<file path="src/rtl/comp_pkg.sv">
// -----------------------------------------------------------------------------
// comp_pkg
// Shared types and helpers for the comparator result monitor.
//   cmp_res_t   : 2-bit code of a comparator outcome (NONE/ST/EQ/LT)
//   mon_state_t : states of the match-lock / fault FSM
//   chk_t       : result of the one-hot flag check (legal bit + decoded code)
//   onehot_chk  : decodes {ST,EQ,LT} into a chk_t
// -----------------------------------------------------------------------------
package comp_pkg;

  typedef enum logic [1:0] {
    CMP_NONE = 2'b00,
    CMP_ST   = 2'b01,
    CMP_EQ   = 2'b10,
    CMP_LT   = 2'b11
  } cmp_res_t;

  typedef enum logic [1:0] {
    S_IDLE  = 2'b00,
    S_HUNT  = 2'b01,
    S_LOCK  = 2'b10,
    S_FAULT = 2'b11
  } mon_state_t;

  typedef struct packed {
    logic     legal;
    cmp_res_t res;
  } chk_t;

  // Exactly one flag set is legal; zero-hot or multi-hot is reported as illegal
  // with a NONE code so callers never act on a bogus outcome.
  function automatic chk_t onehot_chk(input logic st, input logic eq, input logic lt);
    chk_t c;
    c.legal = 1'b1;
    c.res   = CMP_NONE;
    case ({st, eq, lt})
      3'b100:  c.res = CMP_ST;
      3'b010:  c.res = CMP_EQ;
      3'b001:  c.res = CMP_LT;
      default: c.legal = 1'b0;
    endcase
    return c;
  endfunction

endpackage

</file>
<file path="src/rtl/comp_monitor_sat_counter.sv">
// -----------------------------------------------------------------------------
// sat_counter
// Up-counter that sticks at its all-ones value instead of wrapping.
// Ports:
//   CLK   : clock, rising edge
//   RST_N : asynchronous active-low reset, clears Q
//   CLR   : synchronous clear, has priority over INC
//   INC   : add one this cycle (ignored once saturated)
//   Q     : registered count, W bits
// -----------------------------------------------------------------------------
module sat_counter #(
  parameter int W = 8
) (
  input  logic         CLK,
  input  logic         RST_N,
  input  logic         CLR,
  input  logic         INC,
  output logic [W-1:0] Q
);

  logic [W-1:0] r_q;

  always_ff @(posedge CLK or negedge RST_N) begin
    if (!RST_N) begin
      r_q <= '0;
    end else if (CLR) begin
      r_q <= '0;
    end else if (INC && (r_q != {W{1'b1}})) begin
      r_q <= r_q + W'(1);
    end
  end

  assign Q = r_q;

endmodule

</file>
<file path="src/rtl/comp_monitor.sv">
// -----------------------------------------------------------------------------
// comp_monitor
// Watches the one-hot result flags of the 4-bit magnitude comparator. Keeps
// saturating per-outcome counts, the code of the last legal outcome, a
// "match lock" indication after RUN_LEN consecutive EQ samples, and a sticky
// fault for illegal flag combinations.
// Ports:
//   CLK, RST_N  : clock (rising edge), asynchronous active-low reset
//   VALID       : flags below are meaningful this cycle
//   ST, EQ, LT  : comparator flags (A<B, A==B, A>B)
//   CLR         : synchronous clear of all state, beats VALID
//   ST_CNT, EQ_CNT, LT_CNT : saturating outcome counts (CNT_W bits)
//   LAST        : code of last legal sample (00 none, 01 ST, 10 EQ, 11 LT)
//   MATCH_LOCK  : FSM is in S_LOCK
//   ERR         : FSM is in S_FAULT
// All outputs are registered; there is no input-to-output combinational path.
// -----------------------------------------------------------------------------
module comp_monitor
  import comp_pkg::*;
#(
  parameter int CNT_W   = 8,
  parameter int RUN_LEN = 3
) (
  input  logic             CLK,
  input  logic             RST_N,
  input  logic             VALID,
  input  logic             ST,
  input  logic             EQ,
  input  logic             LT,
  input  logic             CLR,
  output logic [CNT_W-1:0] ST_CNT,
  output logic [CNT_W-1:0] EQ_CNT,
  output logic [CNT_W-1:0] LT_CNT,
  output logic [1:0]       LAST,
  output logic             MATCH_LOCK,
  output logic             ERR
);

  localparam int               RUN_W   = $clog2(RUN_LEN + 1);
  localparam logic [RUN_W-1:0] RUN_MAX = RUN_W'(RUN_LEN);

  mon_state_t       r_state;
  logic [RUN_W-1:0] r_run_cnt;
  cmp_res_t         r_last;
  logic             r_match_lock;
  logic             r_err;

  chk_t             w_chk;
  logic             w_accept;
  logic [2:0]       w_inc;
  logic [CNT_W-1:0] w_cnt [3];

  assign w_chk = onehot_chk(ST, EQ, LT);

  // A sample is counted only when legal, not discarded by CLR, and the
  // monitor is not frozen in fault.
  assign w_accept = VALID && w_chk.legal && !CLR && (r_state != S_FAULT);

  // Counter index 0: ST, 1: EQ, 2: LT.
  assign w_inc[0] = w_accept && (w_chk.res == CMP_ST);
  assign w_inc[1] = w_accept && (w_chk.res == CMP_EQ);
  assign w_inc[2] = w_accept && (w_chk.res == CMP_LT);

  generate
    for (genvar gi = 0; gi < 3; gi++) begin : g_cnt
      sat_counter #(
        .W(CNT_W)
      ) u_cnt (
        .CLK  (CLK),
        .RST_N(RST_N),
        .CLR  (CLR),
        .INC  (w_inc[gi]),
        .Q    (w_cnt[gi])
      );
    end
  endgenerate

  // Match-lock / fault FSM with registered flag outputs.
  always_ff @(posedge CLK or negedge RST_N) begin
    if (!RST_N) begin
      r_state      <= S_IDLE;
      r_run_cnt    <= '0;
      r_last       <= CMP_NONE;
      r_match_lock <= 1'b0;
      r_err        <= 1'b0;
    end else if (CLR) begin
      r_state      <= S_IDLE;
      r_run_cnt    <= '0;
      r_last       <= CMP_NONE;
      r_match_lock <= 1'b0;
      r_err        <= 1'b0;
    end else if (VALID) begin
      if (!w_chk.legal) begin
        r_state      <= S_FAULT;
        r_match_lock <= 1'b0;
        r_err        <= 1'b1;
      end else begin
        case (r_state)
          S_IDLE, S_HUNT: begin
            r_last <= w_chk.res;
            if (w_chk.res == CMP_EQ) begin
              // run_cnt < RUN_LEN here, so this sample completes the run
              // exactly when run_cnt is one short of RUN_LEN.
              if (r_run_cnt >= (RUN_MAX - RUN_W'(1))) begin
                r_state      <= S_LOCK;
                r_run_cnt    <= RUN_MAX;
                r_match_lock <= 1'b1;
              end else begin
                r_state      <= S_HUNT;
                r_run_cnt    <= r_run_cnt + RUN_W'(1);
                r_match_lock <= 1'b0;
              end
            end else begin
              r_state      <= S_HUNT;
              r_run_cnt    <= '0;
              r_match_lock <= 1'b0;
            end
          end
          S_LOCK: begin
            r_last <= w_chk.res;
            if (w_chk.res == CMP_EQ) begin
              r_run_cnt    <= RUN_MAX;
              r_match_lock <= 1'b1;
            end else begin
              r_state      <= S_HUNT;
              r_run_cnt    <= '0;
              r_match_lock <= 1'b0;
            end
          end
          default: begin
            // S_FAULT: legal samples are ignored until CLR or reset.
            r_state <= S_FAULT;
          end
        endcase
      end
    end
  end

  assign ST_CNT     = w_cnt[0];
  assign EQ_CNT     = w_cnt[1];
  assign LT_CNT     = w_cnt[2];
  assign LAST       = r_last;
  assign MATCH_LOCK = r_match_lock;
  assign ERR        = r_err;

endmodule

</file>
<file path="config.mk">
export PLATFORM = ihp-sg13g2
export DESIGN_NAME = comp_monitor
export DESIGN_NICKNAME = d
export VERILOG_FILES = /design/src/rtl/comp_pkg.sv /design/src/rtl/comp_monitor_sat_counter.sv /design/src/rtl/comp_monitor.sv
export SDC_FILE = /design/constraint.sdc
export NUM_CORES = 1
export LEC_CHECK = 0
export BUFFER_PORTS_ARGS = -buffer_cell sg13g2_buf_2
export CORE_MARGIN = 24
export CORE_UTILIZATION = 56
export DETAILED_ROUTE_END_ITERATION = 12
export PLACE_DENSITY = 0.93
export SLEW_MARGIN = 20
export SYNTH_ARGS = -nofsm -noshare
export SYNTH_HDL_FRONTEND = slang
export SYNTH_SLANG_ARGS = --single-unit
</file>
<file path="constraint.sdc">
create_clock -name CLK -period 1.4 [get_ports CLK]
set_input_delay 0.07 -clock CLK [delete_from_list [all_inputs] [get_ports CLK]]
set_output_delay 0.07 -clock CLK [all_outputs]
set_load 0.02 [all_outputs]
</file>
## After elaboration in Yosys (flattened, before gate mapping)

Index checks and enable logic that the tools add are counted.

- Latch bits: 0
- RAM bits: 0
- Input bits: 7
- Logic and storage cells: 90
- Output and inout port bits: 28
- Memory bits (read-only): 0
- Register bits after elaboration: 32
- Memories kept: 0

- Divide/modulo/power cells: 0
- Reductions and logical operators: 26
- Equal/unequal tests: 15
- Bitwise gates (word level): 0
- Add/subtract/negate cells: 4
- $mul: 0
- Muxes and demuxes: 36
- Order comparisons: 1
- Shift operators: 0

Operators with widths:

| operator | number |
|---|---|
| 8-bit 2-to-1 mux | 6 |
| 2-bit 2-to-1 mux | 16 |
| 8-bit by 1-bit adder with 8-bit output, second input constant | 3 |
| 8-bit inequality test, second input constant | 3 |
| 2-bit nonzero test | 6 |
| 1-bit 2-to-1 mux | 10 |
| 1-bit logical AND | 9 |
| 2-bit one-hot mux with 2 select lines | 2 |
| 2-bit == test, second input constant | 3 |
| 2-bit one-hot mux with 3 select lines | 1 |
| 2-bit AND reduction | 3 |
| 3-bit AND reduction | 2 |
| 3-bit OR reduction | 2 |
| 2-bit by 1-bit == test with 1-bit output, second input constant | 2 |
| 2-bit inequality test, second input constant | 2 |
| 4-bit by 2-bit inequality test with 1-bit output, second input constant | 1 |
| 4-bit inequality test, second input constant | 1 |
| 3-bit by 1-bit == test with 1-bit output, second input constant | 1 |
| 3-bit by 2-bit == test with 1-bit output, second input constant | 1 |
| 3-bit == test, second input constant | 1 |
| 3-bit nonzero test | 1 |
| 2-bit by 1-bit adder with 2-bit output, second input constant | 1 |
| 2-bit greater-or-equal comparator, second input constant | 1 |
| 2-bit logical NOT | 1 |
| other kinds (3) | 3 |

## Logic depth before layout (Yosys ltp)

Gate-level depths: netlist of the first run.

- Depth in word-level cells: 10
- Depth in mapped cells: 6
- Gate-level depth less buffers: 4

## Modules after synthesis

Synthesis of the first run repeated with hierarchy kept, for this count alone.

- Cell total of the unflattened synthesis: 194
- Area, all modules: 3128.0 um^2

By module, submodules not included:

| module | area each (um^2) | seq. area each (um^2) | cells each | instances |
|---|---|---|---|---|
| sat_counter | 720.3 | 391.9 | 43 | 3 |
| comp_monitor | 967.1 | 391.9 | 65 | 1 |

## Least setup slack after synthesis of the first run

OpenSTA, ideal clock, no wires.

- Path type: reg-to-reg
- Start: register g_cnt[2].u_cnt.r_q[0]
- End: register g_cnt[2].u_cnt.r_q[1]
- Data arrival time: 0.869 ns
- Stages on the path, launching flop included: 5
- Library setup time: 0.122 ns
- Data required time: 1.278 ns
- Slack: 0.410 ns
- Path through: dfrbpq_1 > and4_1 > and3_1 > nand3b_1 > mux2_1

- Cells in the longest elaborated chain, start to end: 3
- Elaborated cells between the ends (all ways): 6
- Classes of those cells: add/sub (1); eq/ne (1); mux (2); reduce/logical (2)

RTL lines:

| item | RTL line | RTL |
|---|---|---|
| start: declaration | comp_monitor_sat_counter.sv:21 | `logic [W-1:0] r_q;` |
| start signal: assignment | comp_monitor_sat_counter.sv:29 | `r_q <= r_q + W'(1);` |
| 8-bit by 1-bit adder with 8-bit output / 8-bit inequality test (equally long branches) | comp_monitor_sat_counter.sv:29, comp_monitor_sat_counter.sv:28 |  |
| 8-bit 2-to-1 mux / 1-bit logical AND (equally long branches) | comp_monitor_sat_counter.sv:28 | `end else if (INC && (r_q != {W{1'b1}})) begin` |
| 8-bit 2-to-1 mux / 2-bit nonzero test (equally long branches) | - |  |

Parallel ways exist; a longest one is shown, timed or not. The select of a mux whose other input is x is not followed.
A chain may end at the register's enable or synchronous reset.

## Final worst setup path of the first run

- Start: register r_state[1]
- End: register g_cnt[2].u_cnt.r_q[3]

- Cells in the longest elaborated chain, start to end: 5

RTL lines:

| item | RTL line | RTL |
|---|---|---|
| start: declaration | comp_monitor.sv:42 | `mon_state_t r_state;` |
| start signal: assignment | comp_monitor.sv:81 | `r_state <= S_IDLE;` |
| start signal: assignment | comp_monitor.sv:87 | `r_state <= S_IDLE;` |
| start signal: assignment | comp_monitor.sv:94 | `r_state <= S_FAULT;` |
| 2-bit inequality test | comp_monitor.sv:57 | `assign w_accept = VALID && w_chk.legal && !CLR && (r_state != S_FAULT);` |
| 1-bit logical AND | comp_monitor.sv:57 |  |
| 1-bit logical AND | comp_monitor.sv:62 | `assign w_inc[2] = w_accept && (w_chk.res == CMP_LT);` |
| 1-bit logical AND | comp_monitor_sat_counter.sv:28 |  |
| 2-bit nonzero test (no source line) | - |  |

Every way passes these cells.

==> flow_metrics.py, run 1 <==
metrics = {
    "run_status": {
        "status": "finished, final reports clean",
    },
    "clock_network": {
        "cells_resized_by_post_cts_repair": 0,
        "postCtsHoldBufs": 0,
        "clk_pin_slew_ns": 0.04,
        "tritoncts_clock_tree": "done",
        "clock_latency_ns": 0.22,
        "max-clock-path-buffers": 2,
        "post-cts-setup-buffer-count": 0,
        "cts_root_buffer": "buf_4",
        "cts-buffers-inserted": 9,
        "cts.htree.levels": 3,
        "clkSinkCount": 32,
    },
    "cells_and_area": {
        "nNetsFinal": 286,
        "top_library_cells_by_usage_in_the_layout_fill_and_taps_aside": "36 x buf_2, 32 x dfrbpq_1, 30 x a21oi_1",
        "layout.core_utilization_pct": 66.0,
        "antenna_cells": 0,
        "layout-drive-gt1-share_pct": 17.3,
        "num-fill-cells": 324,
        "layout.cells.non_filler": 277,
        "regArea_mm2": 0.00157,
        "stdcell_area_mm2": 0.00388,
        "multi_input_comb_area_mm2": 0.00162,
        "final_common_cell": "buf_2",
        "layout-area-overhead-vs-synth_pct": 13.2,
    },
    "critical_path": {
        "critical_path.cell_chain": "nand2_2 > nand4_1 > nor4_1 > mux2_1",
        "critPathRequiredTime_ns": 1.50,
        "worst_path_top_cell_family_by_delay": "simple AND/OR/NAND/NOR gates",
        "timing.critical_path.fanout_max": 7,
        "critical_path_startpoint_category": "flop",
        "arrival_ns": 1.25,
        "cp.buffers_inverters": 0,
        "critPathCaptureType": "flop",
        "worst_path_max_delay_cell": "nand4_1",
        "crit_type": "flop to flop",
        "max_stage_delay_ns": 0.27,
    },
    "floorplanning": {
        "core-area_mm2": 0.00588,
        "std_cell_rows": 20,
        "total_die_area_mm2": 0.0159,
        "io_pins": 35,
        "die_w_um": 126,
        "initial_utilization_pct": 58.3,
        "fp.dieH_um": 126,
        "tap-cell-count": 0,
    },
    "placement": {
        "worst_case_setup_slack_after_placement_ns": 0.190,
        "place_hpwl_um": 5220,
        "portBuffers": 34,
        "placedCellCount": 268,
        "gp_congestion": 0.497,
        "placement.cell_area_mm2": 0.00375,
    },
    "timing": {
        "postLayoutSetupSlackWorst_ns": 0.250,
        "unrepaired_setup_endpoints_after_global_routing": "no",
        "timing.final.crit_share_pct": 82.1,
        "finalHoldViolations": 0,
        "finalSetupTns_ns": 0,
        "maxSlewViolCount": 0,
        "finalWorstPathRequiredPeriod_ns": 1.15,
        "fin_hold_ws_ns": 0.0284,
        "fin_worst_skew_ns": 0.00383,
        "drv_fanout": 0,
        "maxSlewHeadroom_pct": 87.3,
        "setup_violations": 0,
        "timing.fmax_mhz": 870,
        "worstMarginPinSlew_ns": 0.318,
    },
    "worst_hold_path": {
        "min-delay-path-class": "input port to flop",
    },
    "detailed_routing": {
        "drt_wl_total_um": 6700,
        "detail_route.iter0.violations": 222,
        "route.vias.total": 1831,
        "post-route-drc-count": 0,
        "postRouteAntennaNets": 0,
        "route.detailed.vias_per_inst": 6.61,
        "dr.pass1.iters": 4,
        "routedWlPerCell_um": 24.2,
    },
    "global_routing": {
        "grt_pass1_wl_um": 10900,
        "number_of_global_route_vias_before_repair": 1793,
        "initial_antenna_violation_count": 0,
        "grt_max_degree": 9,
        "grt_util_all_layers_pct": 6.16,
        "global_route.overflow_total": 0,
    },
    "logic_synthesis": {
        "yosys-mux-area-fraction_pct": 3.18,
        "seq_area_frac_synth_pct": 45.8,
        "syn_avg_cell_area_um2": 15.2,
        "compound_gate_fraction_of_synth_area_pct": 13.0,
        "syn_inst": 226,
        "syn-cell-area_mm2": 0.00343,
        "dominant_combinational_cell_family_by_area_after_synthesis": "simple AND/OR/NAND/NOR gates",
        "synth_xor_area_share_pct": 0.424,
        "synth-simple-area-share_pct": 30.7,
        "yosys_warnings": 1,
        "postSynthRegisterBits": 32,
        "post_synth_net_total": 233,
        "yosys.cell_types.count": 28,
    },
    "flow_run": {
        "maxCapViolCount": 0,
    },
    "power_and_ir_drop": {
        "internal_power_mw": 1.52,
        "netSwitchingPower_mw": 0.286,
        "power.density_cell_area_mw_per_mm2": 466,
        "total_leakage_power_nw": 137,
        "power.share.sequential_pct": 69.6,
        "switching_share_pct": 15.8,
        "peakVddDrop_mv": 5.10,
        "power.clock.fraction_pct": 24.2,
        "total_power_mw": 1.81,
        "comb_power_share_pct": 6.2,
    },
}
[layout make-up]
cell class              count  area share (%)
repair buffers             53            11.6
clock buffers               9            3.37
inverters                  20            2.81
flip-flops and latches     32            40.4
multi-input cells         163            41.8
[logic make-up after synthesis]
family	count (synthesis)
compound gates	46
mux	6
xor+xnor	1
flops	32
simple gates	110
buf+inv	31
[registers in the layout (all words and copies together), names as in the netlist]
name / cells
r_run_cnt: 2
ERR: 1
r_state: 2
LAST: 2
MATCH_LOCK: 1
g_cnt.u_cnt.Q: 24
[worst paths after layout]
kind                                  from                   to  slack, ns  cells after the start
worst max-delay path            r_state[1]  g_cnt[2].u_cnt.Q[3]       0.25                      4
worst min-delay path                   CLR  g_cnt[2].u_cnt.Q[0]       0.03                      2
worst max register to register  r_state[1]  g_cnt[2].u_cnt.Q[3]       0.25                      4
worst min register to register         ERR                  ERR       0.30                      2
max in group asynchronous            RST_N  g_cnt[0].u_cnt.Q[2]       1.04                      2
min in group asynchronous            RST_N  g_cnt[2].u_cnt.Q[4]       0.08                      1
[power by group through the flow]
stage	Clock, mW	Sequential (mW)	Combinational, mW
global route	0.490	1.26	0.125
floorplan	0	1.28	0.0646
global placement	0	1.27	0.107
finish	0.438	1.26	0.112
detailed placement	0	1.27	0.110
CTS	0.450	1.26	0.111
[synth_stat cells, drive strengths merged]
master   n  area [um2]
and4     5        72.6
dfrbpq  32        1570
nand3b   4        50.8
nor4     4        43.5
inv     20         109
nor3    26         236
nand4    9        98.0
a21oi   30         272
o21ai   10        90.7
xor2     1        14.5
a221oi   5        72.6
nor2    18         134
a22oi    1        10.8
mux2     6         109
nand2   12        90.7
and2     7        63.5
buf     11         127
nor2b    7        67.1
and3     4        50.8
or4      2        29.0
nand3    8        72.6
or3      2        25.4
nand2b   2        18.1
[per-layer routing]
| layer | track usage, % | part of all wire [%] | up-vias | routed length, um |
|---|---|---|---|---|
| Metal3 | 8.63 | 41 | 62 | 2730 |
| Metal4 | 0.0885 | 3.1 | 0 | 207 |
| Metal2 | 17.0 | 56 | 832 | 3760 |
| Metal1 | - | - | 937 | - |
| Metal5 | 0 | 0 | - | 0 |
(Power assumes the default switching activity.)
==> run 2, diff against run 1 <==
CORE_UTILIZATION = 51   (was 56)
PLACE_DENSITY = 0.89   (was 0.93)
clock period = 1 ns   (was 1.4 ns; I/O delays follow)
==> run 2 against run 1 <==
Compared with the run above:
- the flow now finishes with violations (setup timing)
- largest cell class unchanged
- sequential power rose by 40%
- total power grew 42%
- highest routed layer unchanged
- sequential share of layout area is 2.2 points lower
==> flow_metrics.py, run 2 (same netlist as run 1, synthesis figures left out) <==
metrics = {
    "clock_network": {
        "clock_latency_ns": 0.22,
        "clk_pin_slew_ns": 0.04,
        "cts-buffers-inserted": 9,
        "tritoncts_clock_tree": "done",
        "clkSinkCount": 32,
        "postCtsHoldBufs": 0,
        "cts.htree.levels": 3,
        "cts_root_buffer": "buf_4",
        "max-clock-path-buffers": 2,
    },
    "cells_and_area": {
        "nNetsFinal": 308,
        "final_common_cell": "buf_2",
        "layout-drive-gt1-share_pct": 19.4,
        "top_library_cells_by_usage_in_the_layout_fill_and_taps_aside": "40 x buf_2, 32 x dfrbpq_1, 32 x buf_1",
        "flip_flop_count_of_the_largest_register_after_layout": 24,
        "layout.core_utilization_pct": 63.3,
        "layout-area-overhead-vs-synth_pct": 19.7,
        "antenna_cells": 0,
    },
    "timing": {
        "maxSlewHeadroom_pct": 90.8,
        "fin_hold_ws_ns": 0.0454,
        "drv_fanout": 0,
        "worstMarginPinSlew_ns": 0.232,
        "fin_worst_skew_ns": 0.00478,
        "postLayoutSetupSlackWorst_ns": -0.00283,
        "maxSlewViolCount": 0,
        "finalHoldViolations": 0,
        "timing.fmax_mhz": 997,
        "setup_violations": 1,
        "finalWorstPathRequiredPeriod_ns": 1.00,
        "timing.final.crit_share_pct": 100,
    },
    "power_and_ir_drop": {
        "peakVddDrop_mv": 4.67,
        "total_power_mw": 2.56,
        "total_leakage_power_nw": 165,
        "power.density_cell_area_mw_per_mm2": 625,
    },
    "critical_path": {
        "crit_type": "flop to flop",
        "critical_path_startpoint_category": "flop",
        "timing.critical_path.fanout_max": 2,
        "critPathRequiredTime_ns": 1.10,
        "arrival_ns": 1.11,
        "critPathCaptureType": "flop",
    },
    "floorplanning": {
        "io_pins": 35,
        "initial_utilization_pct": 52.9,
        "fp.dieH_um": 130,
        "total_die_area_mm2": 0.0169,
        "tap-cell-count": 0,
        "std_cell_rows": 21,
        "core-area_mm2": 0.00648,
        "die_w_um": 130,
    },
    "run_status": {
        "failed_checks": "setup timing",
        "status": "finished, violations left",
    },
    "placement": {
        "portBuffers": 34,
        "gp_congestion": 0.467,
        "place_hpwl_um": 5470,
    },
    "detailed_routing": {
        "routedWlPerCell_um": 23.2,
        "drt_wl_total_um": 6930,
        "dr.pass1.iters": 4,
        "detail_route.iter0.violations": 101,
        "route.detailed.vias_per_inst": 6.23,
        "post-route-drc-count": 0,
        "postRouteAntennaNets": 0,
        "route.vias.total": 1864,
    },
    "global_routing": {
        "grt_pass1_wl_um": 11000,
        "number_of_global_route_vias_before_repair": 1807,
        "grt_max_degree": 9,
        "grt_util_all_layers_pct": 5.63,
        "initial_antenna_violation_count": 0,
        "global_route.overflow_total": 0,
    },
    "worst_hold_path": {
        "min-delay-path-class": "input port to async pin",
    },
    "flow_run": {
        "maxCapViolCount": 0,
    },
}
[run 2: changes by cell type in the layout (fill, tap and decap cells not counted), sizes merged]
cell / change
buf: +22
[run 2: layer usage]
layer   track usage (%)  wire (um)  up-vias
Metal1                -          -      981
Metal2             14.6       3770      830
Metal3             8.63       2910       53
Metal4                0        251        0
Metal5                0          0        -
[run 2: stage by stage]
step                std cells  setup TNS, ns  area [um2]  worst slack [ns]
CTS                       297              0        4080            0.0148
global route              299         -0.149        4100           -0.0462
floorplan                 226              0        3430           0.00951
finish                    299       -0.00283        4100          -0.00283
global placement          288              0        3950            0.0554
detailed placement        288              0        3950           0.00543
[run 2: power breakdown]
part | switching [mW] | internal [mW]
Combinational | 0.114 | 0.0683
Sequential | 0.00790 | 1.75
Clock | 0.295 | 0.328
Total | 0.417 | 2.15
[run 2: critical path, stage by stage (launching register included)]
cell	delay (ns)
dfrbpq_1	0.19
nand2_2	0.05
nand4_1	0.16
buf_1	0.13
nor4_1	0.17
mux2_1	0.19
[run 2: final timing paths]
kind                       cells past startpoint        from             endpoint  slack, ns
min in group CLK                               3         CLR  g_cnt[2].u_cnt.Q[1]       0.12
max in group asynchronous                      2       RST_N  g_cnt[0].u_cnt.Q[5]       0.66
max                                            5  r_state[0]  g_cnt[2].u_cnt.Q[3]     -0.003
min                                            1       RST_N  g_cnt[2].u_cnt.Q[4]       0.05
max reg2reg                                    5  r_state[0]  g_cnt[2].u_cnt.Q[3]     -0.003
min reg2reg                                    2     LAST[1]              LAST[1]       0.31
[run 2: repair_timing]
action                     CTS  global route
gates cloned                 0             0
pin swaps                    0             5
setup buffers                0             2
gates resized for setup      1             3
setup endpoints to repair    1             7
[run 2: area by class of cell]
type,count,area (um2)
fill,359,2380
multi-input combinational,163,1630
sequential,32,1570
timing repair buffer,75,666
clock buffer,9,131
inverter,20,109
==> run 3, diff against run 2 <==
MAX_ROUTING_LAYER = Metal4   (was default)
==> run 3 against run 2 <==
Compared with the run above:
- first-iteration DRC count shrank 11%
- clock skew about the same
- cell area did not move
- the run still ends with setup timing unresolved
- sequential cell count unchanged
- worst setup slack improved by 0.0025 ns
- clock power about the same
- total power increased by 0.12%
==> flow_metrics.py, run 3 (same netlist as run 1, synthesis figures left out) <==
metrics = {
    "timing": {
        "finalHoldViolations": 0,
        "fin_hold_ws_ns": 0.0438,
        "maxSlewViolCount": 0,
        "drv_fanout": 0,
        "setup_violations": 1,
        "finalSetupTns_ns": -0.000355,
        "fin_worst_skew_ns": 0.00453,
        "finalWorstPathRequiredPeriod_ns": 1.00,
        "timing.final.crit_share_pct": 100,
        "postLayoutSetupSlackWorst_ns": -0.000355,
        "maxSlewHeadroom_pct": 90.4,
        "timing.fmax_mhz": 1000,
        "worstMarginPinSlew_ns": 0.242,
    },
    "global_routing": {
        "grt_pass1_wl_um": 11000,
        "grt_max_degree": 9,
        "initial_antenna_violation_count": 0,
        "global_route.overflow_total": 0,
        "grt_util_all_layers_pct": 7.79,
        "number_of_global_route_vias_before_repair": 1819,
    },
    "critical_path": {
        "worst_r2r_path_depth": 5,
        "critPathCaptureType": "flop",
        "regToRegStartpoint": "r_state[0]",
        "worstSetupStartpoint": "r_state[0]",
        "crit_type": "flop to flop",
        "critical_path_startpoint_category": "flop",
        "critPathRequiredTime_ns": 1.11,
        "arrival_ns": 1.11,
        "timing.critical_path.fanout_max": 2,
    },
    "power_and_ir_drop": {
        "peakVddDrop_mv": 4.65,
        "total_power_mw": 2.57,
        "internal_power_mw": 2.15,
        "power.share.sequential_pct": 68.5,
        "comb_power_share_pct": 7.1,
        "netSwitchingPower_mw": 0.420,
        "power.clock.fraction_pct": 24.4,
        "switching_share_pct": 16.4,
        "power.density_cell_area_mw_per_mm2": 626,
        "total_leakage_power_nw": 165,
    },
    "clock_network": {
        "cts-buffers-inserted": 9,
        "max-clock-path-buffers": 2,
        "tritoncts_clock_tree": "done",
        "clkSinkCount": 32,
        "clock_latency_ns": 0.22,
        "cts.htree.levels": 3,
        "clk_pin_slew_ns": 0.04,
        "cts_root_buffer": "buf_4",
        "postCtsHoldBufs": 0,
    },
    "cells_and_area": {
        "top_library_cells_by_usage_in_the_layout_fill_and_taps_aside": "40 x buf_2, 32 x dfrbpq_1, 32 x buf_1",
        "layout.cells.non_filler": 299,
        "layout-area-overhead-vs-synth_pct": 19.7,
        "layout.core_utilization_pct": 63.3,
        "stdcell_area_mm2": 0.00410,
        "nNetsFinal": 308,
        "antenna_cells": 0,
        "final_common_cell": "buf_2",
        "flip_flop_count_of_the_largest_register_after_layout": 24,
        "layout-drive-gt1-share_pct": 19.4,
    },
    "placement": {
        "worst_case_setup_slack_after_placement_ns": 0.00543,
        "place_hpwl_um": 5470,
        "placement.cell_area_mm2": 0.00395,
        "gp_congestion": 0.571,
        "placedCellCount": 288,
        "portBuffers": 34,
    },
    "floorplanning": {
        "fp.dieH_um": 130,
        "die_w_um": 130,
        "tap-cell-count": 0,
        "total_die_area_mm2": 0.0169,
        "std_cell_rows": 21,
        "core-area_mm2": 0.00648,
        "initial_utilization_pct": 52.9,
        "io_pins": 35,
    },
    "detailed_routing": {
        "postRouteAntennaNets": 0,
        "detail_route.iter0.violations": 90,
        "wl_metal2_um": 3760,
        "routedWlPerCell_um": 23.3,
        "route.vias.total": 1893,
        "route.detailed.vias_per_inst": 6.33,
        "drt_wl_total_um": 6970,
        "metal4_length_um": 256,
        "dr.pass1.iters": 4,
        "routed-wl-metal3_um": 2950,
        "post-route-drc-count": 0,
    },
    "run_status": {
        "failed_checks": "setup timing",
        "status": "finished, violations left",
    },
    "worst_hold_path": {
        "min-delay-path-class": "input port to async pin",
    },
    "flow_run": {
        "maxCapViolCount": 0,
    },
}
run 3: cell counts in the layout (fill, tap and decap cells not counted):
No cell type changed its count.
run 3: layout make-up:
class	count	area, um2
repair buffers	75	666
flip-flops and latches	32	1570
multi-input cells	163	1630
inverters	20	109
fillers	359	2380
clock buffers	9	131
run 3: repair_timing:
| item | 4_1_cts | 5_1_grt |
|---|---|---|
| endpoints found under the setup margin | 1 | 7 |
| resized for setup | 1 | 3 |
| pin swaps | 0 | 5 |
| setup buffers | 0 | 2 |
run 3: path summary, 6_finish.rpt:
path	end	slack (ns)
setup / recovery	g_cnt[2].u_cnt.Q[3]	-0.0004
hold / removal	g_cnt[2].u_cnt.Q[4]	0.04
setup reg to reg	g_cnt[2].u_cnt.Q[3]	-0.0004
hold reg to reg	LAST[1]	0.31
max in group asynchronous	g_cnt[0].u_cnt.Q[5]	0.66
min in group CLK	g_cnt[2].u_cnt.Q[1]	0.11
run 3: power by group through the flow:
stage               logic (mW)  clock network, mW  registers (mW)
floorplan               0.0904                  0            1.79
global placement         0.173                  0            1.78
detailed placement       0.179                  0            1.78
CTS                      0.180              0.650            1.76
global route             0.201              0.695            1.76
finish                   0.183              0.626            1.76
run 3: metal layers:
metal	vias up	track usage, %	share of wire [%]
Metal5	-	-	0
Metal3	64	8.63	42
Metal1	980	-	-
Metal2	849	14.5	54
Metal4	0	0	3.7
run 3: critical path, stage by stage (launching register included):
cell,delay (ns)
dfrbpq_1,0.19
nand2_2,0.05
nand4_1,0.16
buf_1,0.13
nor4_1,0.17
mux2_1,0.20
